**src/rtl/intr_ack_sequencer.sv**
```systemverilog
// 8259-style interrupt sequencer: IRR capture, fixed-priority resolution against ISR,
// two-pulse INTA handshake with vector output, and normal/specific/automatic EOI.
module intr_ack_sequencer #(
  parameter bit LEVEL_MODE = 1'b0
) (
  input  logic       i_clk,
  input  logic       i_rst,
  input  logic       i_init_done,
  input  logic [7:0] i_ir,
  input  logic [7:0] i_imr,
  input  logic [4:0] i_t_base,
  input  logic       i_aeoi,
  input  logic       i_inta_n,
  input  logic       i_eoi,
  input  logic       i_seoi,
  input  logic [2:0] i_seoi_lvl,
  output logic       o_int,
  output logic [7:0] o_vec,
  output logic       o_vec_oe,
  output logic [7:0] o_irr,
  output logic [7:0] o_isr
);

  localparam logic [2:0] IDLE = 3'd0;
  localparam logic [2:0] REQ  = 3'd1;
  localparam logic [2:0] P1   = 3'd2;
  localparam logic [2:0] GAP  = 3'd3;
  localparam logic [2:0] P2   = 3'd4;

  logic [2:0] r_state;
  logic [7:0] r_irr, r_isr, r_ir_q, r_vec;
  logic       r_inta_q, r_int, r_vec_oe, r_spur;
  logic [2:0] r_sel;

  logic       w_inta_fall, w_inta_rise, w_ack;
  logic [7:0] w_req, w_ack_set, w_eoi_clr, w_aeoi_clr, w_irr_in;
  logic [2:0] w_cand_lvl;
  logic       w_cand_any, w_blocked, w_cand_valid;

  assign w_inta_fall = r_inta_q & ~i_inta_n;
  assign w_inta_rise = ~r_inta_q & i_inta_n;

  // Fully nested: the lowest unmasked request is serviceable only if nothing at or above it is in service.
  always_comb begin
    w_req      = r_irr & ~i_imr;
    w_cand_any = 1'b0;
    w_cand_lvl = 3'd0;
    w_blocked  = 1'b0;
    for (int i = 7; i >= 0; i--) begin
      if (w_req[i]) begin
        w_cand_any = 1'b1;
        w_cand_lvl = 3'(i);
      end
    end
    for (int i = 0; i < 8; i++) begin
      if (r_isr[i] && (3'(i) <= w_cand_lvl)) w_blocked = 1'b1;
    end
    w_cand_valid = w_cand_any & ~w_blocked;
  end

  assign w_ack      = (r_state == REQ) & w_inta_fall;
  assign w_ack_set  = (w_ack & w_cand_valid) ? (8'd1 << w_cand_lvl) : 8'd0;
  assign w_aeoi_clr = ((r_state == P2) & w_inta_rise & i_aeoi & ~r_spur) ? (8'd1 << r_sel) : 8'd0;
  assign w_eoi_clr  = i_seoi ? (8'd1 << i_seoi_lvl) :
                      i_eoi  ? (r_isr & (~r_isr + 8'd1)) : 8'd0;
  assign w_irr_in   = LEVEL_MODE ? i_ir : (r_irr | (i_ir & ~r_ir_q));

  always_ff @(posedge i_clk) begin
    if (i_rst) begin
      r_state  <= IDLE;
      r_irr    <= 8'd0;
      r_isr    <= 8'd0;
      r_ir_q   <= 8'hFF;
      r_inta_q <= 1'b1;
      r_int    <= 1'b0;
      r_vec    <= 8'd0;
      r_vec_oe <= 1'b0;
      r_sel    <= 3'd0;
      r_spur   <= 1'b0;
    end else begin
      r_ir_q   <= i_ir;
      r_inta_q <= i_inta_n;
      if (!i_init_done) begin
        r_state  <= IDLE;
        r_int    <= 1'b0;
        r_vec_oe <= 1'b0;
        r_irr    <= 8'd0;
        r_isr    <= 8'd0;
      end else begin
        // Acknowledge clear beats a same-cycle set; newly set ISR bit survives any EOI.
        r_irr <= w_irr_in & ~w_ack_set;
        r_isr <= (r_isr & ~(w_eoi_clr | w_aeoi_clr)) | w_ack_set;
        case (r_state)
          IDLE: if (w_cand_valid) begin
            r_state <= REQ;
            r_int   <= 1'b1;
          end
          REQ: if (w_inta_fall) begin
            r_sel   <= w_cand_valid ? w_cand_lvl : 3'd7;
            r_spur  <= ~w_cand_valid;
            r_int   <= 1'b0;
            r_state <= P1;
          end
          P1: if (w_inta_rise) r_state <= GAP;
          GAP: if (w_inta_fall) begin
            r_vec    <= {i_t_base, r_sel};
            r_vec_oe <= 1'b1;
            r_state  <= P2;
          end
          P2: if (w_inta_rise) begin
            r_vec_oe <= 1'b0;
            r_state  <= IDLE;
          end
          default: r_state <= IDLE;
        endcase
      end
    end
  end

  assign o_int    = r_int;
  assign o_vec    = r_vec;
  assign o_vec_oe = r_vec_oe;
  assign o_irr    = r_irr;
  assign o_isr    = r_isr;

endmodule

```
**config.mk**
```make
export PLATFORM = asap7
export DESIGN_NAME = intr_ack_sequencer
export DESIGN_NICKNAME = d
export VERILOG_FILES = /design/src/rtl/intr_ack_sequencer.sv
export SDC_FILE = /design/constraint.sdc
export NUM_CORES = 1
export LEC_CHECK = 0
export BUFFER_PORTS_ARGS = -buffer_cell BUFx2_ASAP7_75t_R
export CORE_MARGIN = 2.5
export CORE_UTILIZATION = 40
export CORNER = WC
export CTS_BUF_LIST = BUFx4_ASAP7_75t_R BUFx8_ASAP7_75t_R BUFx16f_ASAP7_75t_R
export CTS_CLUSTER_SIZE = 25
export DETAILED_ROUTE_END_ITERATION = 10
export PLACE_DENSITY = 0.65
export SKIP_LAST_GASP = 1
export SLEW_MARGIN = 20
export SYNTH_ARGS = -nofsm -noshare
export SYNTH_HDL_FRONTEND = slang
export SYNTH_SLANG_ARGS = --single-unit
```
**constraint.sdc**
```tcl
# times in ps, capacitances in fF
create_clock -name i_clk -period 379 [get_ports i_clk]
set_input_delay 37.9 -clock i_clk [delete_from_list [all_inputs] [get_ports i_clk]]
set_output_delay 37.9 -clock i_clk [all_outputs]
set_load 2 [all_outputs]
```
After elaboration in Yosys (flattened, before gate mapping) --
Index checks and enable logic that the tools add are counted.
Cells by class: reductions and logical operators 16, $lt $le $gt $ge 7, bitwise logic cells 27, $mul 0, eq/ne operators 9, add/sub/neg operators 1, div/mod/pow operators 0, shifts and indexed selects 3, muxes and demuxes 41
Operator list (count):
- two-way mux 3 bit | 14
- bitwise AND 8 bit | 5
- inverter 8 bit | 5
- two-way mux 8 bit | 4
- bitwise OR 8 bit | 3
- left shift 1 x 3 -> 8 bit, first input constant | 3
- two-way mux 1 bit | 20
- one-hot mux 3 bit (5 select lines) | 1
- less-or-equal comparator 3 bit, first input constant | 4
- AND reduction 3 bit | 4
- inequality test 2 bit, second input constant | 5
- adder 8 x 1 -> 8 bit, second input constant | 1
- bitwise AND 1 bit | 8
- logical AND 1 bit | 7
- == test 3 x 2 -> 1 bit, second input constant | 2
- less-or-equal comparator 2 x 3 -> 1 bit, first input constant | 2
- inverter 1 bit | 6
- AND reduction 5 bit | 1
- one-hot mux 1 bit (2 select lines) | 2
- nonzero test 2 bit | 2
- == test 3 x 1 -> 1 bit, second input constant | 1
- == test 3 bit, second input constant | 1
- less-or-equal comparator 1 x 3 -> 1 bit, first input constant | 1
- zero test 3 bit | 1
- OR reduction 2 bit | 1
Word-level totals: bits of input ports 31, memories 0, latch bits 0, bits in registers 42, memory bits (writable) 0, ROM bits 0

Logic depth before layout (Yosys ltp) --
depth in word-level cells 25, gate-level depth with buffers 8

Least setup slack after synthesis --
Ideal clock, no wire load.
path kind register to register, start point register r_state[2], end point register r_vec[1] (netlist: o_vec[1]), period minus slack after synthesis 435.6 ps, stages on the path, launching flop included 9, buffers on the path 3, data required time 351.7 ps, path slack -56.6 ps, arrival 408.3 ps, library setup time 27.3 ps, path through DFFHQNx1 INVx2 OR5x1 OR2x2 BUFx3 BUFx3 NAND2x1 OA211x2 BUFx3
On the way: longest elaborated chain between the ends 2
Ends and longest elaborated chain:
- start, declared | line 30 | logic [2:0] r_state;
- start signal, assigned | line 70 | r_state <= IDLE;
- start signal, assigned | line 84 | r_state <= IDLE;
- start signal, assigned | line 95 | r_state <= REQ;
- == test 3 x 2 -> 1 bit | line 93 | case (r_state)
- AND reduction 3 bit (no line)
- end signal, assigned | line 106 | r_vec <= {i_t_base, r_sel};
- end, declared | line 31 | logic [7:0] r_irr, r_isr, r_ir_q, r_vec;
No other way between the ends. A chain may end at the register's enable or synchronous reset.

Worst setup path in the final report --
start point register r_irr[4] (netlist: o_irr[4]), end point register r_isr[3] (netlist: o_isr[3])
On the way: longest elaborated chain between the ends 20, elaborated cells between the ends (all ways) 38, classes of those cells 7 x order compare; 1 x shift; 18 x mux; 5 x bitwise; 7 x reduce/logical
Ends and longest elaborated chain:
- start, declared | line 31
- start signal, assigned | line 91 | r_irr <= w_irr_in & ~w_ack_set;
- bitwise AND 8 bit (*) | line 45 | w_req = r_irr & ~i_imr;
- two-way mux 3 bit (5 in a row) | line 50 | if (w_req[i]) begin
- less-or-equal comparator 1 x 3 -> 1 bit | line 56 | if (r_isr[i] && (3'(i) <= w_cand_lvl)) w_blocked = 1'b1;
- logical AND 1 bit | line 56
- two-way mux 1 bit (7 in a row) | line 56
- inverter 1 bit | line 58 | w_cand_valid = w_cand_any & ~w_blocked;
- bitwise AND 1 bit | line 58
- bitwise AND 1 bit | line 62 | assign w_ack_set = (w_ack & w_cand_valid) ? (8'd1 << w_cand_lvl) : 8'd0;
- two-way mux 8 bit (*) | line 62
- bitwise OR 8 bit (*) | line 92 | r_isr <= (r_isr & ~(w_eoi_clr | w_aeoi_clr)) | w_ack_set;
- end signal, assigned | line 92
- end, declared | line 31
Mark *: on every way between the ends. The rest lies on a longest branch, timed or not.

==> out/summary.txt <==
Outcome = finished, violations left
Failing checks = negative setup slack
Reg2Reg Depth = 7
Antenna cells = 0
Iteration-0 DRC Markers = 37
Yosys reg bits = 42
Compound-Gate Fraction of Synth Area = 0.269
Grt ovf = 0
# setup viols final = 22
Clock slew at reported path FFs = 40 ps
Most common cell after layout, fill and taps aside = BUFx2
Core Region = 82.8 sq um
DRT Pass-1 Iters = 2
Area share of the largest cell type after synthesis = 0.352
Final Net Count = 404
HP Class = input port to flip-flop
Max-cap violations = 0
Register area = 12.2 sq um
Multi-input logic area = 19.2 sq um
Mean post-synth cell area = 0.127 sq um
DR WL M3 = 345 microns
Yosys warnings = 1
Max VDD drop = 1600 uV
Area share of and/or/nand/nor cells after synthesis = 0.273
Fmax = 2.41 GHz
Total power = 0.197 mW
Setup ws final = -35.1 ps
Routed Antenna Nets = 0
Slowest cell on crit path = DFFHQNx1
Design Area, Final = 44.2 sq um
Vias in the first global route = 2622
WS Path Type = flip-flop to flip-flop
Adder-cell share of the synthesized area = 0
Total clock buffers created by CTS = 5
Max Transition Viols Final = 0
Syn Inst Count = 273
Synthesized cell area = 34.8 sq um
Area Growth Syn to Fin = 27.1%
Vias after detailed routing = 2721
Routed wl M4 = 82 microns
M2 Wirelength = 323 microns
Chip Width = 14.3 microns
Dpl cells = 418
GP Congestion = 0.534
I/O pins = 57
Fin Hold WS = 3.01 ps
Netlist cell types = 38
Post-CTS Setup Inserts = 0
Final-layout fill cell count = 468
Gr usage total = 0.0472
Clock Tree Buf Depth = 2
Crit-path cells = OAI22x1 > OR3x1 > AOI221x1 > OA211x2 > AND4x1 > BUFx3 > AO21x2
Residual DRC = 0
Post-Route WL = 809 microns
P_leak = 616 nW
Post-route insts no fill = 440
WL per Instance = 1.84 microns
Worst Tran Pin Value = 104 ps
# port buffers = 56
P per Cell Area = 4440 nW/um^2
Tmin final = 414 ps
First-pass GRT wire length = 1.26 mm
Root Buffer = BUFx4
Fin Clk Skew = 6.03 ps
DP Wirelength = 665 microns
Final Hold Vio Count = 0
Placed inst area = 42.3 sq um
Max_slew headroom = 0.676
Die Y = 14.3 microns
Htree depth = 2
Die Footprint = 205 sq um
Largest family of logic cells by synthesized area = simple AND/OR/NAND/NOR gates
Uppermost layer routed = M5
Initial cell density of the core = 0.421
Hold Path Depth = 2
Count of clock tree sinks = 42
Syn nets = 304
Share of cells above drive strength 1 = 0.484
Cell row count = 33
CP required = 442 ps
Crit path launch type = flip-flop
Sequential fraction of the synthesis area = 0.352
Top cells by area, synth = DFFHQNx1 35%, AOI211x1 5.5%, INVx1 4.7%
Endpoint type of the worst setup path = flip-flop
Critical path arrival = 477 ps
CTS tree = done
Worst skew pair latency = 82 ps
Most frequent cells in the layout = 105 x BUFx2, 42 x DFFHQNx1, 37 x INVx1
Crit path max fanout = 5
Most area-hungry cell type in the Yosys netlist = DFFHQNx1
Worst slack, placed = -43.4 ps
Xor and xnor area share after synthesis = 0.00461
Largest stage delay on the critical path = 101 ps
Final period utilization = 1.09
Pin count of the biggest net entering global routing = 17
Via density per instance = 6.18
RSZ-0062 raised after global routing = true
[worst paths after layout]
| check | endpoint | from | slack (ps) |
|---|---|---|---|
| hold reg to reg | o_irr[0] | r_ir_q[0] | 89 |
| hold / removal | r_inta_q | i_inta_n | 3 |
| setup / recovery | o_isr[3] | o_irr[4] | -35 |
| setup reg to reg | o_isr[3] | o_irr[4] | -35 |
[layout make-up]
cell class	instances	area share
clock inverters	2	0.00330
clock buffers	6	0.0155
well taps	66	0.0435
multi-input cells	173	0.434
repair buffers	111	0.186
inverters	40	0.0405
flip-flops and latches	42	0.277
[critical path, delay by kind of cell, from the launching register on]
| family | cells | cell delay (ps) |
|---|---|---|
| AND/OR/NAND/NOR | 2 | 112 |
| buffers and inverters | 1 | 35 |
| flip-flops | 1 | 101 |
| AO/OA/AOI/OAI | 4 | 146 |
[cells in the mapped netlist (all sizes together)]
| cell type | count |
|---|---|
| AND5 | 5 |
| OA211 | 10 |
| OAI22 | 3 |
| OR5 | 1 |
| AOI221 | 2 |
| AOI21 | 11 |
| INV | 40 |
| AOI211 | 11 |
| NOR2 | 11 |
| XNOR2 | 1 |
| AND4 | 10 |
| OR3 | 13 |
| OR4 | 5 |
| OA22 | 4 |
| OR2 | 12 |
| AO211 | 2 |
| DFFHQN | 42 |
| AO221 | 1 |
| AOI22 | 1 |
| AND3 | 13 |
| AND2 | 14 |
| OA21 | 3 |
| AO21 | 13 |
| AO31 | 1 |
| BUF | 18 |
| AO33 | 1 |
| OAI21 | 4 |
| AO22 | 2 |
| NOR3 | 1 |
| AO32 | 1 |
| NAND2 | 17 |
[power by group]
part	internal [mW]	leakage (nW)	switching [mW]
clock	0.0274	13.7	0.0346
sequential	0.105	113	0.00153
combinational	0.0142	489	0.0138
total	0.146	616	0.0499
[routing by layer]
layer,up-vias,global-route usage
M7,-,0
M6,0,0
M5,0,0.0214
M4,38,0.0229
M3,133,0.0862
M2,1400,0.100
M1,1150,-
[state kept, by name, summed over array words and instances (netlist names)]
register,cells
o_vec_oe,1
o_int,1
r_state,3
r_ir_q,8
r_sel,3
o_vec,8
o_isr,8
o_irr,8
r_spur,1
r_inta_q,1
[stage by stage]
stage | TNS (ps) | utilization
2_1_floorplan | -838 | -
3_3_place_gp | -538 | 0.512
4_1_cts | -626 | 0.533
6_report | -619 | 0.535
5_1_grt | -902 | 0.535
3_5_place_dp | -633 | 0.512
[what timing repair did]
item	in CTS	in global routing
hold endpoints to repair	20	2
pin swaps	8	3
hold buffers	12	2
setup endpoints to repair	22	22
gates resized for setup	2	1
[kinds of logic (layout without fill, tap and decap cells)]
logic type                count (synthesis)  count (layout)
and+or+nand+nor                         102             102
buffers and inverters                    58             159
xor gates and xnor gates                  1               1
DFF                                      42              42
AOI/OAI and AO/OA                        70              70
No activity file was read; power rests on OpenSTA's default activity.
